Note: the PDK is modified. The flow below ran on IHP SG13G2 with a modified .lib file, in which the cells' delays, pin capacitances and power were randomly rescaled. The results are therefore not those of the original IHP SG13G2. The other PDK files (.lef, .gds, wire RC) are unchanged.

`config.mk`:
```
export PLATFORM = ihp-sg13g2
export DESIGN_NAME = mixcol_seq_flat
export DESIGN_NICKNAME = d
export VERILOG_FILES = /design/src/rtl/mixcol_seq_if.sv /design/src/rtl/mixcol_seq.sv /design/src/flat_wrapper.sv
export SDC_FILE = /design/constraint.sdc
export NUM_CORES = 1
export LEC_CHECK = 0
export BUFFER_PORTS_ARGS = -buffer_cell sg13g2_buf_2
export CORE_UTILIZATION = 55
export CTS_BUF_LIST = sg13g2_buf_16
export CTS_CLUSTER_DIAMETER = 100
export DETAILED_ROUTE_END_ITERATION = 10
export LIB_FILES = /design/modified/sg13g2_stdcell_typ_1p20V_25C.lib
export PLACE_DENSITY = 0.81
export SETUP_SLACK_MARGIN = 0.02
export SYNTH_ARGS = -nofsm -noshare
export SYNTH_HDL_FRONTEND = slang
export SYNTH_SLANG_ARGS = --single-unit
```
`constraint.sdc`:
```
create_clock -name clk -period 1.8 [get_ports clk]
set_input_delay 0.36 -clock clk [delete_from_list [all_inputs] [get_ports clk]]
set_output_delay 0.36 -clock clk [all_outputs]
set_load 0.005 [all_outputs]
```
`src/rtl/mixcol_seq_if.sv`:
```
// Handshake bundle for mixcol_seq: input state offer, result return and busy status.
// The DUT takes the slave modport; the producer/consumer side takes master.
interface mixcol_seq_if;
  logic         in_valid;
  logic         in_ready;
  logic         inv;
  logic [127:0] state_in;
  logic         out_valid;
  logic         out_ready;
  logic [127:0] state_out;
  logic         busy;

  modport master (
    output in_valid, inv, state_in, out_ready,
    input  in_ready, out_valid, state_out, busy
  );

  modport slave (
    input  in_valid, inv, state_in, out_ready,
    output in_ready, out_valid, state_out, busy
  );
endinterface

```
`src/rtl/mixcol_seq.sv`:
```
// AES (Inv)MixColumns over a 128-bit state with one shared GF(2^8) multiplier, one product per clock.
// Latency 64 clocks accept->out_valid; result held stable while out_ready is low, no accept until handshake.
module mixcol_seq #(
  parameter int SZ = 8
) (
  input  logic        clk,
  input  logic        rst_n,
  mixcol_seq_if.slave bus
);

  typedef enum logic [1:0] {IDLE, RUN, DONE} state_e;

  state_e          state_q, state_d;
  logic [127:0]    st_q, st_d;
  logic [127:0]    out_q, out_d;
  logic            inv_q, inv_d;
  logic [5:0]      idx_q, idx_d;
  logic [SZ-1:0]   acc_q, acc_d;

  logic [1:0]      col, row, kk, csel;
  logic [SZ-1:0]   opnd, coef, prod;
  logic            accept;

  function automatic logic [SZ-1:0] gmul(input logic [SZ-1:0] a, input logic [SZ-1:0] b);
    logic [SZ-1:0] p;
    logic [SZ-1:0] x;
    p = '0;
    x = a;
    for (int i = 0; i < SZ; i++) begin
      if (b[i]) p = p ^ x;
      x = {x[SZ-2:0], 1'b0} ^ (x[SZ-1] ? 8'h1b : 8'h00);
    end
    return p;
  endfunction

  // Index is {column, row, k} with k fastest.
  assign {col, row, kk} = idx_q;
  assign csel   = kk - row;
  assign accept = bus.in_valid && bus.in_ready;

  // Byte {col,k} counted from the MSB sits at bit offset 8*(15-{col,k}).
  assign opnd = st_q[{~{col, kk}, 3'b000} +: 8];
  assign prod = gmul(coef, opnd);

  always_comb begin
    coef = 8'h00;
    case ({inv_q, csel})
      3'b000: coef = 8'h02;
      3'b001: coef = 8'h03;
      3'b010: coef = 8'h01;
      3'b011: coef = 8'h01;
      3'b100: coef = 8'h0e;
      3'b101: coef = 8'h0b;
      3'b110: coef = 8'h0d;
      3'b111: coef = 8'h09;
      default: coef = 8'h00;
    endcase
  end

  // State register
  always_ff @(posedge clk) begin
    if (!rst_n) state_q <= IDLE;
    else        state_q <= state_d;
  end

  // Next-state logic
  always_comb begin
    state_d = state_q;
    case (state_q)
      IDLE:    if (bus.in_valid) state_d = RUN;
      RUN:     if (idx_q == 6'd63) state_d = DONE;
      DONE:    if (bus.out_ready) state_d = IDLE;
      default: state_d = IDLE;
    endcase
  end

  // Outputs
  always_comb begin
    bus.in_ready  = (state_q == IDLE) && rst_n;
    bus.out_valid = (state_q == DONE);
    bus.busy      = (state_q != IDLE);
    bus.state_out = out_q;
  end

  always_comb begin
    st_d  = st_q;
    inv_d = inv_q;
    idx_d = idx_q;
    acc_d = acc_q;
    out_d = out_q;
    if (state_q == IDLE && accept) begin
      st_d  = bus.state_in;
      inv_d = bus.inv;
      idx_d = '0;
      acc_d = '0;
    end else if (state_q == RUN) begin
      // Natural 6-bit wrap returns the index to 0 exactly on the last product.
      idx_d = idx_q + 6'd1;
      if (kk == 2'd3) begin
        out_d[{~{col, row}, 3'b000} +: 8] = acc_q ^ prod;
        acc_d = '0;
      end else begin
        acc_d = acc_q ^ prod;
      end
    end
  end

  always_ff @(posedge clk) begin
    if (!rst_n) begin
      st_q  <= '0;
      inv_q <= 1'b0;
      idx_q <= '0;
      acc_q <= '0;
      out_q <= '0;
    end else begin
      st_q  <= st_d;
      inv_q <= inv_d;
      idx_q <= idx_d;
      acc_q <= acc_d;
      out_q <= out_d;
    end
  end

endmodule

```
`src/flat_wrapper.sv`:
```
// flat-port wrapper written by rule: the top's interface ports become plain ports
module mixcol_seq_flat 
#(
  parameter int SZ = 8
)
  (clk, rst_n, bus_in_valid, bus_inv, bus_state_in, bus_out_ready, bus_in_ready, bus_out_valid, bus_state_out, bus_busy);
  mixcol_seq_if bus_i ();
  input  logic clk;
  input  logic rst_n;
  input wire logic [$bits(bus_i.in_valid)-1:0] bus_in_valid;
  input wire logic [$bits(bus_i.inv)-1:0] bus_inv;
  input wire logic [$bits(bus_i.state_in)-1:0] bus_state_in;
  input wire logic [$bits(bus_i.out_ready)-1:0] bus_out_ready;
  output wire logic [$bits(bus_i.in_ready)-1:0] bus_in_ready;
  output wire logic [$bits(bus_i.out_valid)-1:0] bus_out_valid;
  output wire logic [$bits(bus_i.state_out)-1:0] bus_state_out;
  output wire logic [$bits(bus_i.busy)-1:0] bus_busy;
  assign bus_i.in_valid = bus_in_valid;
  assign bus_i.inv = bus_inv;
  assign bus_i.state_in = bus_state_in;
  assign bus_i.out_ready = bus_out_ready;
  assign bus_in_ready = bus_i.in_ready;
  assign bus_out_valid = bus_i.out_valid;
  assign bus_state_out = bus_i.state_out;
  assign bus_busy = bus_i.busy;
  mixcol_seq #(.SZ(SZ)) u_core (.clk(clk), .rst_n(rst_n), .bus(bus_i));
endmodule
```
`ihp-sg13g2_excerpts/config.mk`:
```
# Excerpt of ihp-sg13g2/config.mk
# A value set with ?= is a default, which the design's own settings replace.
export DONT_USE_CELLS += \
sg13g2_lgcp_1 \
sg13g2_sighold \
sg13g2_slgcp_1 \
sg13g2_dfrbp_2
export IO_PLACER_V ?= Metal2
export IO_PLACER_H ?= Metal3
export CORE_MARGIN ?= 17.5
export PLACE_DENSITY ?= 0.65
export MIN_ROUTING_LAYER    ?= Metal2
export MAX_ROUTING_LAYER    ?= Metal5
```
`ihp-sg13g2_excerpts/tech.lef`:
```
# Excerpt of ihp-sg13g2/lef/sg13g2_tech.lef
LAYER Metal1
  TYPE ROUTING ;
  DIRECTION HORIZONTAL ;
  PITCH 0.42 ;
  WIDTH 0.16 ;
END Metal1
LAYER Metal2
  TYPE ROUTING ;
  DIRECTION VERTICAL ;
  PITCH 0.48 ;
  WIDTH 0.20 ;
END Metal2
LAYER Metal3
  TYPE ROUTING ;
  DIRECTION HORIZONTAL ;
  PITCH 0.42 ;
  WIDTH 0.20 ;
END Metal3
LAYER Metal4
  TYPE ROUTING ;
  DIRECTION VERTICAL ;
  PITCH 0.48 ;
  WIDTH 0.20 ;
END Metal4
LAYER Metal5
  TYPE ROUTING ;
  DIRECTION HORIZONTAL ;
  PITCH 0.42 ;
  WIDTH 0.20 ;
END Metal5
# Excerpt of ihp-sg13g2/lef/sg13g2_stdcell.lef
SITE CoreSite
  CLASS CORE ;
  SIZE 0.48 BY 3.78 ;
END CoreSite
```
`ihp-sg13g2_excerpts/setRC.tcl`:
```
# Excerpt of ihp-sg13g2/setRC.tcl
# kohm/um and pF/um, for estimates until the routed wires are extracted.
set_layer_rc -layer Metal2 -resistance 2.53519E-03 -capacitance 1.69121E-04
set_layer_rc -layer Metal3 -resistance 1.54329E-03 -capacitance 1.82832E-04
set_layer_rc -layer Metal4 -resistance 6.31424E-04 -capacitance 1.66454E-04
set_layer_rc -layer Metal5 -resistance 6.84051E-04 -capacitance 8.57431E-05
set_wire_rc -signal -resistance 2.07259E-03 -capacitance 1.73072E-04
set_wire_rc -clock -resistance 2.48603E-03 -capacitance 1.44812E-04
```
`ihp-sg13g2_excerpts/modified/cells.lib`:
```
/* modified .lib: these are not the original PDK's values */
/* An excerpt, not the whole library; the values are the modified ones that the flow read. It holds,
   for a selection of cell families, the type with the most instances after synthesis of the first
   run. Some cells of the worst setup path after synthesis of the first run are included. Delay
   tables are given for some arcs of that path, cut to the rows and columns near its slews and
   loads. Of an arc's conditions, only those that set its delay on the path are kept. Further tables
   are examples, with their first few index points only. Other cells, attributes and tables are
   omitted. */
/* /design/modified/sg13g2_stdcell_typ_1p20V_25C.lib (modified) */
library (sg13g2_stdcell_typ_1p20V_25C) {
  delay_model : table_lookup;
  capacitive_load_unit (1,pf);
  leakage_power_unit : "1pW";
  time_unit : "1ns";
  voltage_unit : "1V";
  nom_voltage : 1.2;
  power_lut_template (POWER_7x7ds1) {
    variable_1 : input_transition_time;
    variable_2 : total_output_net_capacitance;
  }
  lu_table_template (TIMING_DELAY_7x7ds1) {
    variable_1 : input_net_transition;
    variable_2 : total_output_net_capacitance;
  }
  power_lut_template (passive_POWER_7x1ds1) {
    variable_1 : input_transition_time;
  }
  cell (sg13g2_a21oi_1) {
    area : 9.072;
    cell_leakage_power : 113.332;
    pin (Y) {
      direction : "output";
      function : "!((A1*A2)+B1)";
      max_capacitance : 0.3;
    }
    pin (A1) {
      direction : "input";
      capacitance : 0.00298378;
    }
    pin (A2) {
      direction : "input";
      capacitance : 0.003019;
    }
    pin (B1) {
      direction : "input";
      capacitance : 0.00284951;
    }
  }
  cell (sg13g2_a221oi_1) {
    area : 14.5152;
    pin (Y) {
      direction : "output";
      function : "!((A1*A2)+(B1*B2)+C1)";
      max_capacitance : 0.3;
      timing () {
        related_pin : "A2";
        timing_sense : negative_unate;
        timing_type : combinational;
        when : "(A1 * B1 * !B2 * !C1)";
        cell_rise (TIMING_DELAY_7x7ds1) {
          index_1 ("0.0186, 0.0966");
          index_2 ("0.001, 0.0234, 0.039");
          values ( \
            "0.126924, 0.340559, 0.487395", \
            "0.15931, 0.374289, 0.521347" \
          );
        }
      }
    }
    pin (A1) {
      direction : "input";
      capacitance : 0.00293688;
    }
    pin (A2) {
      direction : "input";
      capacitance : 0.00297245;
    }
    pin (B1) {
      direction : "input";
      capacitance : 0.00289528;
    }
    pin (B2) {
      direction : "input";
      capacitance : 0.00299038;
    }
    pin (C1) {
      direction : "input";
      capacitance : 0.00282734;
    }
  }
  cell (sg13g2_and2_1) {
    area : 9.072;
    cell_leakage_power : 77.0616;
    pin (X) {
      direction : "output";
      function : "(A*B)";
      max_capacitance : 0.3;
      timing () {
        related_pin : "A";
        timing_sense : positive_unate;
        timing_type : combinational;
        cell_rise (TIMING_DELAY_7x7ds1) {
          index_1 ("0.0186, 0.0966, 0.174");
          index_2 ("0.001, 0.0234");
          values ( \
            "0.052375, 0.106715", \
            "0.0778049, 0.132914", \
            "0.0944927, 0.150254" \
          );
        }
      }
    }
    pin (A) {
      direction : "input";
      capacitance : 0.0031782;
    }
    pin (B) {
      direction : "input";
      capacitance : 0.00317015;
    }
  }
  cell (sg13g2_buf_1) {
    area : 7.2576;
    cell_leakage_power : 110.317;
    pin (X) {
      direction : "output";
      function : "A";
      max_capacitance : 0.3;
    }
    pin (A) {
      direction : "input";
      capacitance : 0.00219549;
    }
  }
  cell (sg13g2_buf_2) {
    area : 9.072;
    pin (X) {
      direction : "output";
      function : "A";
      max_capacitance : 0.6;
      timing () {
        related_pin : "A";
        timing_sense : positive_unate;
        timing_type : combinational;
        cell_rise (TIMING_DELAY_7x7ds1) {
          index_1 ("0.174, 0.3294, 0.6408");
          index_2 ("0.001, 0.0468, 0.078");
          values ( \
            "0.0682851, 0.110449, 0.135844", \
            "0.0886194, 0.133236, 0.158217", \
            "0.116543, 0.166894, 0.191613" \
          );
        }
      }
    }
    pin (A) {
      direction : "input";
      capacitance : 0.00254068;
    }
  }
  cell (sg13g2_dfrbpq_1) {
    area : 48.9888;
    cell_leakage_power : 290.994;
    pin (Q) {
      direction : "output";
      function : "IQ";
      max_capacitance : 0.3;
      timing () {
        related_pin : "CLK";
        timing_sense : non_unate;
        timing_type : rising_edge;
        cell_rise (TIMING_DELAY_7x7ds1) {
          index_1 ("0.0186, 0.0966");
          index_2 ("0.001, 0.0234");
          values ( \
            "0.0984766, 0.13958", \
            "0.122146, 0.163612" \
          );
        }
      }
    }
    pin (CLK) {
      direction : "input";
      capacitance : 0.00376676;
      internal_power () {
        rise_power (passive_POWER_7x1ds1) {
          index_1 ("0.0186, 0.0966, 0.174");
          values ( \
            "0.0121515, 0.0117266, 0.0117556" \
          );
        }
      }
    }
    pin (D) {
      direction : "input";
      capacitance : 0.00193068;
    }
    pin (RESET_B) {
      direction : "input";
      capacitance : 0.00691786;
    }
    ff (IQ,IQN) {
      clear : "RESET_B'";
      clocked_on : "CLK";
      next_state : "D";
    }
  }
  cell (sg13g2_inv_1) {
    area : 5.4432;
    cell_leakage_power : 44.7323;
    pin (Y) {
      direction : "output";
      function : "!(A)";
      max_capacitance : 0.3;
      timing () {
        related_pin : "A";
        timing_sense : negative_unate;
        timing_type : combinational;
        cell_rise (TIMING_DELAY_7x7ds1) {
          index_1 ("0.0186, 0.0966, 0.174");
          index_2 ("0.001, 0.0234");
          values ( \
            "0.0215929, 0.0891417", \
            "0.0418251, 0.133748", \
            "0.0519323, 0.169082" \
          );
        }
      }
    }
    pin (A) {
      direction : "input";
      capacitance : 0.00372769;
    }
  }
  cell (sg13g2_mux4_1) {
    area : 38.1024;
    cell_leakage_power : 297.584;
    pin (X) {
      direction : "output";
      function : "(A0*(!S0*!S1))+(A1*(S0*!S1))+(A2*(!S0*S1))+(A3*(S0*S1))";
      max_capacitance : 0.3;
      timing () {
        related_pin : "A3";
        timing_sense : positive_unate;
        timing_type : combinational;
        cell_fall (TIMING_DELAY_7x7ds1) {
          index_1 ("0.0186, 0.0966");
          index_2 ("0.001, 0.0234");
          values ( \
            "0.106421, 0.156606", \
            "0.125381, 0.17548" \
          );
        }
      }
    }
    pin (A0) {
      direction : "input";
      capacitance : 0.00370059;
    }
    pin (A1) {
      direction : "input";
      capacitance : 0.00367045;
    }
    pin (A2) {
      direction : "input";
      capacitance : 0.0036988;
    }
    pin (A3) {
      direction : "input";
      capacitance : 0.00378094;
    }
    pin (S0) {
      direction : "input";
      capacitance : 0.0109709;
    }
    pin (S1) {
      direction : "input";
      capacitance : 0.00667401;
    }
  }
  cell (sg13g2_nand3_1) {
    area : 9.072;
    cell_leakage_power : 80.21;
    pin (Y) {
      direction : "output";
      function : "!(A*B*C)";
      max_capacitance : 0.3;
      timing () {
        related_pin : "A";
        timing_sense : negative_unate;
        timing_type : combinational;
        cell_rise (TIMING_DELAY_7x7ds1) {
          index_1 ("0.0186, 0.0966");
          index_2 ("0.001, 0.0234, 0.039");
          values ( \
            "0.0279243, 0.097432, 0.144562", \
            "0.0537307, 0.144281, 0.192927" \
          );
        }
      }
      internal_power () {
        related_pin : "C";
        rise_power (POWER_7x7ds1) {
          index_1 ("0.0186, 0.0966, 0.174");
          index_2 ("0.001, 0.0234, 0.039");
          values ( \
            "0.00421435, 0.00423571, 0.00416472", \
            "0.00383391, 0.00404452, 0.00403413", \
            "0.00394122, 0.00394345, 0.00400041" \
          );
        }
      }
    }
    pin (A) {
      direction : "input";
      capacitance : 0.002563;
    }
    pin (B) {
      direction : "input";
      capacitance : 0.00267845;
    }
    pin (C) {
      direction : "input";
      capacitance : 0.00265146;
    }
  }
  cell (sg13g2_nor2_1) {
    area : 7.2576;
    cell_leakage_power : 57.2172;
    pin (Y) {
      direction : "output";
      function : "!(A+B)";
      max_capacitance : 0.3;
    }
    pin (A) {
      direction : "input";
      capacitance : 0.00282783;
    }
    pin (B) {
      direction : "input";
      capacitance : 0.00271473;
    }
  }
  cell (sg13g2_nor4_2) {
    area : 21.7728;
    pin (Y) {
      direction : "output";
      function : "!(A+B+C+D)";
      max_capacitance : 0.6;
      timing () {
        related_pin : "C";
        timing_sense : negative_unate;
        timing_type : combinational;
        cell_rise (TIMING_DELAY_7x7ds1) {
          index_1 ("0.0186, 0.0966");
          index_2 ("0.001, 0.0468");
          values ( \
            "0.0960641, 0.384831", \
            "0.120923, 0.41226" \
          );
        }
      }
    }
    pin (A) {
      direction : "input";
      capacitance : 0.00535576;
    }
    pin (B) {
      direction : "input";
      capacitance : 0.00531696;
    }
    pin (C) {
      direction : "input";
      capacitance : 0.00527502;
    }
    pin (D) {
      direction : "input";
      capacitance : 0.00514659;
    }
  }
  cell (sg13g2_o21ai_1) {
    area : 9.072;
    cell_leakage_power : 98.7792;
    pin (Y) {
      direction : "output";
      function : "!((A1+A2)*B1)";
      max_capacitance : 0.3;
      timing () {
        related_pin : "A1";
        timing_sense : negative_unate;
        timing_type : combinational;
        cell_fall (TIMING_DELAY_7x7ds1) {
          index_1 ("0.0186, 0.0966");
          index_2 ("0.001, 0.0234, 0.039");
          values ( \
            "0.0468061, 0.142798, 0.208157", \
            "0.0739443, 0.178321, 0.244152" \
          );
        }
      }
      internal_power () {
        related_pin : "B1";
        rise_power (POWER_7x7ds1) {
          index_1 ("0.0186, 0.0966");
          index_2 ("0.001, 0.0234");
          values ( \
            "0.00296896, 0.00386929", \
            "0.00270009, 0.00345551" \
          );
        }
      }
    }
    pin (A1) {
      direction : "input";
      capacitance : 0.0030344;
    }
    pin (A2) {
      direction : "input";
      capacitance : 0.00300654;
    }
    pin (B1) {
      direction : "input";
      capacitance : 0.00288867;
    }
  }
  cell (sg13g2_or4_1) {
    area : 14.5152;
    cell_leakage_power : 75.7065;
    pin (X) {
      direction : "output";
      function : "(A+B+C+D)";
      max_capacitance : 0.3;
      timing () {
        related_pin : "A";
        timing_sense : positive_unate;
        timing_type : combinational;
        cell_rise (TIMING_DELAY_7x7ds1) {
          index_1 ("0.0186, 0.0966, 0.174");
          index_2 ("0.001, 0.0234");
          values ( \
            "0.074305, 0.15091", \
            "0.121693, 0.19813", \
            "0.154439, 0.232234" \
          );
        }
      }
    }
    pin (A) {
      direction : "input";
      capacitance : 0.00289839;
    }
    pin (B) {
      direction : "input";
      capacitance : 0.00279681;
    }
    pin (C) {
      direction : "input";
      capacitance : 0.00276012;
    }
    pin (D) {
      direction : "input";
      capacitance : 0.00266816;
    }
  }
  cell (sg13g2_tiehi) {
    area : 7.2576;
    cell_leakage_power : 41.8076;
    pin (L_HI) {
      direction : "output";
      function : "1";
    }
  }
  cell (sg13g2_xnor2_1) {
    area : 14.5152;
    cell_leakage_power : 186.976;
    pin (Y) {
      direction : "output";
      function : "!(A^B)";
      max_capacitance : 0.3;
      timing () {
        related_pin : "A";
        timing_sense : non_unate;
        timing_type : combinational;
        cell_rise (TIMING_DELAY_7x7ds1) {
          index_1 ("0.0186, 0.0966");
          index_2 ("0.001, 0.0234, 0.039");
          values ( \
            "0.0484125, 0.165909, 0.245949", \
            "0.0729246, 0.194539, 0.274902" \
          );
        }
      }
    }
    pin (A) {
      direction : "input";
      capacitance : 0.00635262;
    }
    pin (B) {
      direction : "input";
      capacitance : 0.00574979;
    }
  }
}
```
# results with the modified .lib
# Cells and area after synthesis of the first run, for the excerpt's cell types
# synth_cells_by_type
cell,count,area_um2
dfrbpq_1,273,13373.9
o21ai_1,258,2340.6
nand3_1,161,1460.6
inv_1,136,740.3
buf_1,97,704.0
a21oi_1,60,544.3
mux4_1,36,1371.7
xnor2_1,35,508.0
nor2_1,16,116.1
and2_1,14,127.0
buf_2,9,81.6
or4_1,5,72.6
nor4_2,1,21.8
a221oi_1,1,14.5
tiehi,1,7.3
types not in the excerpt (22),227,2335.1
total,1330,23819.4

# Slew, load and delay along the worst setup path after synthesis of the first run
# Ideal clock, no wire load.
# synth_path_start
kind,reg-to-reg
launch_clock_arrival_ns,0.0000
# synth_arcs
cell,pins,edges,input_slew_ns,fanout,load_pF,arc_delay_ns
dfrbpq_1,CLK -> Q,rise -> rise,0.0000,1,0.0168,0.1218
buf_16,A -> X,rise -> rise,0.0490,9,0.1002,0.0525
mux4_1,S0 -> X,rise -> fall,0.0230,2,0.0075,0.1368
mux4_1,A3 -> X,fall -> fall,0.0324,1,0.0034,0.1152
buf_4,A -> X,fall -> fall,0.0248,8,0.0306,0.0498
nor4_2,C -> Y,fall -> rise,0.0221,1,0.0028,0.1084
nor4_1,C -> Y,rise -> fall,0.0919,1,0.0029,0.0663
a221oi_1,A2 -> Y,fall -> rise,0.0398,3,0.0088,0.2105
nor2_1,B -> Y,rise -> fall,0.1917,1,0.0063,0.0849
xnor2_1,A -> Y,fall -> rise,0.0606,8,0.0244,0.1865
buf_2,A -> X,rise -> rise,0.2038,10,0.0301,0.0993
o21ai_1,A1 -> Y,rise -> fall,0.0442,1,0.0019,0.0599
# synth_capture
t_arrival_ns,1.2919
required_ns,1.7224
setup_slack_ns,0.4305

# results with the modified .lib
==> impl_metrics.env, run 1 <==
export IMPL_status="finished clean"
export IMPL_placementRows=54
export IMPL_nNetsFinal=2092
export IMPL_cap_violations=0
export IMPL_grt_most_used_layer="Metal2"
export IMPL_drv_fanout=0
export IMPL_io_pins=264
export IMPL_antenna_found_initial=0
export IMPL_coreArea_um2=42420
export IMPL_seq_area_frac_synth_pct=56.15
export IMPL_clkTransAtPathRegs_ns=0.01
export IMPL_crit_type="flop to flop"
export IMPL_synth_area_um2=23820
export IMPL_start_util_pct=56.15
export IMPL_viasPerCell=5.723
export IMPL_worstPathCellList="buf_2, buf_1, mux4_1, mux4_1, and3_1, nor4_1, a221oi_1, buf_2, buf_1, o21ai_1, nand2_1, buf_1, o21ai_1"
export IMPL_setup_tns_ns=0
export IMPL_crit_path_top_delay_cell="mux4_1"
export IMPL_area_growth_syn_to_layout_pct=28.71
export IMPL_vias=11240
export IMPL_drt_initial_drc_count=853
export IMPL_numClockSinks=273
export IMPL_synthCells=1330
export IMPL_grt_first_pass_wirelength_um=82280
export IMPL_ys_warn_count=1
export IMPL_hold_class="flop to flop"
export IMPL_clk_latency_ns=0.14
export IMPL_drive_gt1_share_pct=17.62
export IMPL_max_freq_mhz=596.3
export IMPL_clock_path_buffers=3
export IMPL_fp_dieH_um=243.1
export IMPL_synth_cell_types=37
export IMPL_synth_avg_cell_area_um2=17.91
export IMPL_ant_nets=0
export IMPL_ir_drop_mv=11.50
export IMPL_required_ns=1.86
export IMPL_wirelength_um=54890
export IMPL_cp_start_kind="flop"
export IMPL_grt_usage_pct=11.97
export IMPL_use_metal4_pct=0.6342
export IMPL_grt_overflow_total=0
export IMPL_cp_max_fo=8
export IMPL_leakage_nw=708.7
export IMPL_die_w_um=243.1
export IMPL_die_area_um2=59100
export IMPL_port_buffer_count=263
export IMPL_slew_violations=0
export IMPL_cts_root_buf="buf_16"
export IMPL_grt_use_metal3_pct=17.88
export IMPL_use_metal2_pct=30.71
export IMPL_slew_headroom_pct=82.53
export IMPL_synth_seq_cells=273
export IMPL_setup_viol=0
export IMPL_min_period_ns=1.677
export IMPL_htreeDepth=3
export IMPL_crit_arrival_ns=1.73
export IMPL_total_power_w=0.01820
export IMPL_worst_path_largest_cell_delay_ns=0.20
export IMPL_wl_per_cell_um=27.95
export IMPL_dp_hpwl_um=43020
export IMPL_n_antenna_cell=0
export IMPL_end_kind="flop"
export IMPL_reg2reg_depth=13
export IMPL_worst_pin_slew_ns=0.4380
export IMPL_grt_pass1_vias=11454
export IMPL_hold_viol=0
export IMPL_hold_buffers=0
export IMPL_cts_made_buffers=44
export IMPL_period_share_pct=93.16
export IMPL_grt_max_degree=9
export IMPL_routabilityCongestion=0.5793
export IMPL_drc_errors=0
export IMPL_p_per_area_nw_per_um2=593.6
export IMPL_crit_top_cell="buf_1"
export IMPL_grt_setup_unrepaired="false"
export IMPL_cts_tree="done"
export IMPL_firstDrtPassIters=5
export IMPL_skew_ns=0.006218
export IMPL_tap_cells=0
export IMPL_min_delay_path_depth=2
-- path summary, 6_finish.rpt --
kind | to | startpoint | slack (ns)
setup / recovery | u_core.bus.state_out[73] | u_core.idx_q[4] | 0.12
hold / removal | u_core.bus.state_out[56] | u_core.bus.state_out[56] | 0.20
setup reg to reg | u_core.bus.state_out[73] | u_core.idx_q[4] | 0.12
hold reg to reg | u_core.bus.state_out[56] | u_core.bus.state_out[56] | 0.20
-- what timing repair did --
| action | in CTS | in global routing |
|---|---|---|
| pin swaps | 1 | 5 |
| setup buffers | 3 | 7 |
| setup endpoints to repair | 8 | 67 |
| resized for setup | 0 | 2 |
-- worst max-delay path: cells and delay by family (launching register included) --
kind,cells,cell delay (ns)
simple gates,3,0.37
flops,1,0.16
mux,2,0.30
compound gates,3,0.35
buf+inv,5,0.41
-- registers in the layout, indices dropped and copies added, names as in the netlist --
name	cells
u_core.idx_q	6
u_core.state_q	2
u_core.st_q	128
u_core.inv_q	1
u_core.acc_q	8
u_core.bus.state_out	128
-- routing by layer --
layer	up-vias	wire length, um
Metal1	5777	-
Metal3	315	23150
Metal5	-	18
Metal4	7	2523
Metal2	5141	29200
-- where the power goes --
| group | switching [W] | internal, W | total, W |
|---|---|---|---|
| clock | 0.00210 | 0.00538 | 0.00748 |
| sequential | 0.0000937 | 0.00936 | 0.00945 |
| combinational | 0.000706 | 0.000559 | 0.00127 |
| total | 0.00290 | 0.0153 | 0.0182 |
-- layout make-up --
type                            count  area [um2]
Sequential cell                   273       13370
Tie cell                          273        1981
Clock buffer                       49        2223
Inverter                          138       754.8
Multi-Input combinational cell    799        8633
Timing Repair Buffer              430        3669
Clock inverter                      2       23.59
Fill cell                        1854       11770
-- logic make-up (layout without fill, tap and decap cells) --
family | after synthesis | count (layout) | synth area share, %
buffers and inverters | 257 | 619 | 7.579
other | 1 | 273 | 0.03047
AND/OR/NAND/NOR | 373 | 373 | 13.74
AO/OA/AOI/OAI | 323 | 323 | 12.37
XOR/XNOR | 48 | 48 | 2.925
flip-flops | 273 | 273 | 56.15
multiplexers | 55 | 55 | 7.206
-- cells in the final DEF (no fill, tap or decap), drive strengths merged, types with 4 or more instances in the layout --
cell type    n
buf        479
nand3      161
xnor2       35
nand2      121
dfrbpq     273
and2        14
inv        140
tiehi      273
and4         4
nor4         5
mux4        36
a21oi       60
o21ai      258
nor2        17
nor3        16
mux2        19
nor2b        5
xor2        13
nand4       13
or4          5
nand2b       8
-- Yosys cell counts, drive strengths merged --
cell type	number	area share, %
or4	5	0.30
a21oi	60	2.3
nand2	121	3.7
xor2	13	0.79
mux2	19	1.4
nor2	17	0.53
dfrbpq	273	56
o21ai	258	9.8
nor3	16	0.67
or2	1	0.038
tiehi	1	0.030
a221oi	1	0.061
inv	138	3.2
nand4	13	0.59
and2	14	0.53
buf	119	4.4
and4	4	0.24
nor2b	5	0.22
a21o	2	0.11
and3	2	0.11
or3	1	0.053
xnor2	35	2.1
nor4	5	0.27
nand3	161	6.1
a22oi	2	0.091
mux4	36	5.8
nand2b	8	0.30
-- stage by stage --
| stage | instances | instance area, um2 | util [%] | hold slack [ns] | setup WS, ns |
|---|---|---|---|---|---|
| 2_1_floorplan | 1602 | 25790 | - | 0.1953 | 0.4305 |
| 3_3_place_gp | 1903 | 28320 | 66.76 | 0.1960 | 0.03690 |
| 3_5_place_dp | 1903 | 28320 | 66.76 | 0.2004 | -0.01804 |
| 4_1_cts | 1957 | 30590 | 72.12 | 0.2030 | 0.07741 |
| 5_1_grt | 1964 | 30660 | 72.27 | 0.2145 | 0.007329 |
| 6_report | 1964 | 30660 | 72.27 | 0.2037 | 0.1231 |
No activity file was read; power rests on OpenSTA's default activity.
==> run 2, diff against run 1 <==
--- a/config.mk
+++ b/config.mk
@@ -7,7 +7,7 @@
 export LEC_CHECK = 0
 export BUFFER_PORTS_ARGS = -buffer_cell sg13g2_buf_2
 export CORE_UTILIZATION = 55
-export CTS_BUF_LIST = sg13g2_buf_16
+export CTS_BUF_LIST = sg13g2_buf_8 sg13g2_buf_16
 export CTS_CLUSTER_DIAMETER = 100
 export DETAILED_ROUTE_END_ITERATION = 10
 export LIB_FILES = /design/modified/sg13g2_stdcell_typ_1p20V_25C.lib
# results with the modified .lib
==> run 2 against run 1 <==
Net effect: first-iteration DRC count shrank 10%; cell count did not move; clock-buffer cell count did not move; non-clock buffer count unchanged; critical endpoint is now u_core.bus.state_out[65]; worst hold slack got worse by 0.0014 ns; worst setup slack got worse by 0.00066 ns; register-to-register slack hardly changed.
==> impl_metrics.env, run 2 (synthesized netlist as in run 1, its figures left out) <==
export IMPL_vias=11152
export IMPL_min_delay_start="u_core.bus.state_out[87]"
export IMPL_setup_viol=0
export IMPL_status="finished clean"
export IMPL_htreeDepth=3
export IMPL_p_seq_share_pct=53.6
export IMPL_p_sw_share_pct=16.07
export IMPL_grt_usage_pct=11.80
export IMPL_hold_class="flop to flop"
export IMPL_min_period_ns=1.678
export IMPL_drv_fanout=0
export IMPL_die_area_um2=59100
export IMPL_skew_ns=0.006074
export IMPL_placementRows=54
export IMPL_tap_cells=0
export IMPL_port_buffer_count=263
export IMPL_grt_first_pass_wirelength_um=81390
export IMPL_grt_pass1_vias=11360
export IMPL_routabilityCongestion=0.5793
export IMPL_grt_max_degree=9
export IMPL_final_common_cell="buf_2"
export IMPL_crit_arrival_ns=1.76
export IMPL_dr_wl_metal4_um=2253
export IMPL_firstDrtPassIters=4
export IMPL_wl_per_cell_um=27.55
export IMPL_whs_ns=0.2023
export IMPL_clk_latency_ns=0.16
export IMPL_viasPerCell=5.678
export IMPL_hold_viol=0
export IMPL_leakage_nw=711.1
export IMPL_nNetsFinal=2092
export IMPL_coreArea_um2=42420
export IMPL_fp_dieH_um=243.1
export IMPL_wl_metal2_um=28820
export IMPL_switchingPower_w=0.002834
export IMPL_cts_tree="done"
export IMPL_n_antenna_cell=0
export IMPL_slew_headroom_pct=82.71
export IMPL_internal_power_w=0.01480
export IMPL_drive_gt1_share_pct=17.62
export IMPL_die_w_um=243.1
export IMPL_crit_type="flop to flop"
export IMPL_pre_cts_ws_ns=-0.01804
export IMPL_area_growth_syn_to_layout_pct=27.91
export IMPL_dp_hpwl_um=43020
export IMPL_p_per_area_nw_per_um2=578.9
export IMPL_cp_max_fo=8
export IMPL_grt_overflow_total=0
export IMPL_worst_pin_slew_ns=0.4335
export IMPL_io_pins=264
export IMPL_numClockSinks=273
export IMPL_grt_setup_unrepaired="true"
export IMPL_clkPwrFrac_pct=39.3
export IMPL_start_util_pct=56.15
export IMPL_final_cell_mix="buf_2, dfrbpq_1, tiehi"
export IMPL_max_freq_mhz=596.1
export IMPL_period_share_pct=93.20
export IMPL_rr_startpoint="u_core.idx_q[4]"
export IMPL_total_power_w=0.01764
export IMPL_r2r_setup_slack_ns=0.12
export IMPL_drt_initial_drc_count=768
export IMPL_drc_errors=0
export IMPL_ant_nets=0
export IMPL_slew_violations=0
export IMPL_clock_path_buffers=3
export IMPL_reg2reg_to="u_core.bus.state_out[65]"
export IMPL_required_ns=1.88
export IMPL_clkTransAtPathRegs_ns=0.01
export IMPL_wl_metal3_um=23040
export IMPL_reg2reg_depth=13
export IMPL_ir_drop_mv=11.50
export IMPL_wirelength_um=54120
export IMPL_end_kind="flop"
export IMPL_cap_violations=0
export IMPL_holdPathEnd="u_core.bus.state_out[87]"
export IMPL_power_frac_comb_pct=7.2
export IMPL_utilization_pct=71.82
export IMPL_antenna_found_initial=0
export IMPL_setup_slack_ns=0.1224
export IMPL_min_delay_path_depth=2
export IMPL_cts_made_buffers=44
export IMPL_cp_start_kind="flop"
export IMPL_cts_root_buf="buf_8"
==> run 2: changes by cell type in the layout (fill, tap and decap cells not counted) <==
cell / previous run / this run
inv_1: 137 / 136
inv_2: 2 / 3
buf_1: 145 / 146
buf_2: 281 / 279
buf_8: 1 / 10
buf_16: 49 / 40
buf_4: 3 / 4
==> run 2: area by class of cell <==
cell class	count	area (um2)
Clock inverter	2	23.59
Fill cell	1871	11960
Sequential cell	273	13370
Clock buffer	49	2027
Inverter	138	756.6
Tie cell	273	1981
Timing Repair Buffer	430	3672
Multi-Input combinational cell	799	8633
==> run 2: layer usage <==
| metal | GRT usage, % | vias up | part of all wire [%] |
|---|---|---|---|
| Metal1 | - | 5778 | - |
| Metal2 | 30.35 | 5097 | 53 |
| Metal3 | 17.74 | 275 | 43 |
| Metal4 | 0.4056 | 2 | 4.2 |
| Metal5 | 0 | - | 0.0074 |
==> run 2: worst max-delay path by stage <==
stage,startpoint,end,slack (ns),cells past startpoint
final,u_core.idx_q[4],u_core.bus.state_out[65],0.12,13
after CTS,u_core.idx_q[1],u_core.bus.state_out[126],0.07,11
after global placement,u_core.idx_q[4],u_core.bus.state_out[44],0.04,11
after detailed placement,u_core.idx_q[4],u_core.bus.state_out[60],-0.02,11
after floorplan,u_core.idx_q[1],u_core.bus.state_out[108],0.43,11
after global routing,u_core.idx_q[4],u_core.bus.state_out[121],0.007,13
==> run 2: power by group through the flow <==
| stage | Combinational, W | Clock (W) | Sequential (W) |
|---|---|---|---|
| finish | 0.00126 | 0.00692 | 0.00945 |
| global route | 0.00138 | 0.00716 | 0.00946 |
| CTS | 0.00123 | 0.00695 | 0.00945 |
| detailed placement | 0.00121 | 0 | 0.00949 |
| global placement | 0.00118 | 0 | 0.00948 |
| floorplan | 0.000793 | 0 | 0.00945 |
==> run 2: worst max-delay path, stage by stage, from the launching register on <==
cell and delay, ns:
dfrbpq_1 0.16, buf_2 0.11, buf_1 0.07, mux4_1 0.10, mux4_1 0.19, and3_1 0.09
nor4_1 0.18, a221oi_1 0.14, buf_2 0.07, buf_1 0.04, o21ai_1 0.10, buf_1 0.13
nand3_1 0.11, a21oi_1 0.10
==> run 2: metrics by stage <==
stage	instance area [um2]	TNS, ns	cells
6_report	30470	0	1964
5_1_grt	30470	0	1964
4_1_cts	30400	0	1957
3_5_place_dp	28320	-0.07620	1903
3_3_place_gp	28320	0	1903
2_1_floorplan	25790	0	1602
==> run 2: what timing repair did <==
item,in CTS,in global routing
resized for setup,0,3
gates cloned,0,0
pin swaps,1,4
setup endpoints to repair,9,72
hold buffers,0,0
setup buffers,3,7
==> run 3, diff against run 2 <==
--- a/config.mk
+++ b/config.mk
@@ -6,12 +6,12 @@
 export NUM_CORES = 1
 export LEC_CHECK = 0
 export BUFFER_PORTS_ARGS = -buffer_cell sg13g2_buf_2
-export CORE_UTILIZATION = 55
+export CORE_UTILIZATION = 49
 export CTS_BUF_LIST = sg13g2_buf_8 sg13g2_buf_16
 export CTS_CLUSTER_DIAMETER = 100
 export DETAILED_ROUTE_END_ITERATION = 10
 export LIB_FILES = /design/modified/sg13g2_stdcell_typ_1p20V_25C.lib
-export PLACE_DENSITY = 0.81
+export PLACE_DENSITY = 0.73
 export SETUP_SLACK_MARGIN = 0.02
 export SYNTH_ARGS = -nofsm -noshare
 export SYNTH_HDL_FRONTEND = slang
# results with the modified .lib
==> run 3 against run 2 <==
Net effect: maximum frequency decreased by 0.32%; total power increased by 0.21%; sequential power about the same; global-route usage decreased by 1.2 points; worst hold slack got worse by 0.0015 ns; largest cell class unchanged; largest power group unchanged.
==> impl_metrics.env, run 3 (synthesized netlist as in run 1, its figures left out) <==
export IMPL_min_period_ns=1.683
export IMPL_hold_viol=0
export IMPL_vias=11143
export IMPL_grt_max_degree=9
export IMPL_slew_headroom_pct=81.94
export IMPL_area_growth_syn_to_layout_pct=28.65
export IMPL_setup_slack_ns=0.1171
export IMPL_coreArea_um2=47370
export IMPL_drc_errors=0
export IMPL_p_per_area_nw_per_um2=576.7
export IMPL_grt_pass1_vias=11402
export IMPL_clk_latency_ns=0.16
export IMPL_cts_made_buffers=44
export IMPL_ant_nets=0
export IMPL_die_area_um2=65270
export IMPL_total_power_w=0.01767
export IMPL_end_kind="flop"
export IMPL_clkPwrFrac_pct=39.2
export IMPL_ir_drop_mv=11.30
export IMPL_setup_viol=0
export IMPL_worst_pin_slew_ns=0.4530
export IMPL_die_w_um=255.5
export IMPL_hold_class="flop to flop"
export IMPL_cp_max_fo=8
export IMPL_grt_first_pass_wirelength_um=80320
export IMPL_tap_cells=0
export IMPL_skew_ns=0.006739
export IMPL_wl_per_cell_um=27.01
export IMPL_required_ns=1.88
export IMPL_drt_initial_drc_count=588
export IMPL_p_seq_share_pct=53.5
export IMPL_clock_path_buffers=3
export IMPL_cts_root_buf="buf_8"
export IMPL_slew_violations=0
export IMPL_max_freq_mhz=594.2
export IMPL_internal_power_w=0.01483
export IMPL_drive_gt1_share_pct=18.36
export IMPL_cap_violations=0
export IMPL_numClockSinks=273
export IMPL_dpl_cell_area_um2=28480
export IMPL_viasPerCell=5.651
export IMPL_cp_start_kind="flop"
export IMPL_status="finished clean"
export IMPL_nNetsFinal=2100
export IMPL_switchingPower_w=0.002841
export IMPL_drv_fanout=0
export IMPL_placementRows=57
export IMPL_n_antenna_cell=0
export IMPL_wirelength_um=53260
export IMPL_firstDrtPassIters=5
export IMPL_grt_usage_pct=10.56
export IMPL_p_sw_share_pct=16.08
export IMPL_final_common_cell="buf_2"
export IMPL_setup_tns_ns=0
export IMPL_fp_dieH_um=255.5
export IMPL_crit_type="flop to flop"
export IMPL_final_cell_mix="buf_2, dfrbpq_1, tiehi"
export IMPL_crit_arrival_ns=1.76
export IMPL_grt_setup_unrepaired="false"
export IMPL_clkTransAtPathRegs_ns=0.02
export IMPL_antenna_found_initial=0
export IMPL_htreeDepth=3
export IMPL_routabilityCongestion=0.5698
export IMPL_power_frac_comb_pct=7.3
export IMPL_io_pins=264
export IMPL_cts_tree="done"
export IMPL_hold_buffers=0
export IMPL_grt_overflow_total=0
export IMPL_r2r_setup_slack_ns=0.12
export IMPL_start_util_pct=50.29
export IMPL_pre_cts_ws_ns=0.08993
export IMPL_period_share_pct=93.50
export IMPL_final_area_um2=30640
export IMPL_leakage_nw=920.0
export IMPL_dp_hpwl_um=42850
export IMPL_port_buffer_count=263
## run 3: cell types whose count changed in the layout (fill, tap and decap cells not counted)
cell    change
buf_1       -8
buf_2      +10
buf_8       +6
inv_1       +1
inv_2       -1
nor2_1      -1
nor2_2      +1
## run 3: cell type report
class / count / area (um2)
Multi-Input combinational cell: 799 / 8637
Timing Repair Buffer: 438 / 3847
Tie cell: 273 / 1981
Fill cell: 2314 / 16720
Clock inverter: 2 / 23.59
Inverter: 138 / 754.8
Clock buffer: 49 / 2027
Sequential cell: 273 / 13370
## run 3: worst paths after layout
check,from,to,cells after the start
setup / recovery,u_core.idx_q[4],u_core.bus.state_out[43],11
hold reg to reg,u_core.bus.state_out[16],u_core.bus.state_out[16],2
hold / removal,u_core.bus.state_out[16],u_core.bus.state_out[16],2
setup reg to reg,u_core.idx_q[4],u_core.bus.state_out[43],11
## run 3: critical path, cell delays in order (launching register included)
cell and delay (ns):
dfrbpq_1 0.21, buf_2 0.11, buf_2 0.10, mux2_1 0.11, mux4_1 0.14, mux2_1 0.11
nand2_1 0.07, xor2_1 0.20, xor2_1 0.15, xnor2_1 0.16, buf_1 0.14, o21ai_1 0.11
## run 3: metrics by stage
stage,utilization [%],hold WS (ns),instances
3_3_place_gp,60.12,0.1966,1909
4_1_cts,64.45,0.2040,1960
6_report,64.69,0.2008,1972
2_1_floorplan,-,0.1953,1602
5_1_grt,64.69,0.2146,1972
3_5_place_dp,60.12,0.2001,1909
## run 3: power by group through the flow
stage               Clock [W]  Combinational [W]  Sequential [W]
floorplan                   0           0.000793         0.00945
global route          0.00719            0.00142         0.00946
global placement            0            0.00123         0.00949
detailed placement          0            0.00125         0.00949
finish                0.00693            0.00129         0.00945
CTS                   0.00696            0.00125         0.00945
## run 3: repair_timing
action / CTS / global route
setup buffers: 0 / 12
resized for setup: 0 / 1
endpoints found under the setup margin: 0 / 64
## run 3: metal layers
layer	routed length [um]	track usage (%)	up-vias
Metal1	-	-	5783
Metal2	27590	25.91	5092
Metal3	23950	16.93	265
Metal4	1688	0.3312	3
Metal5	25	0	-
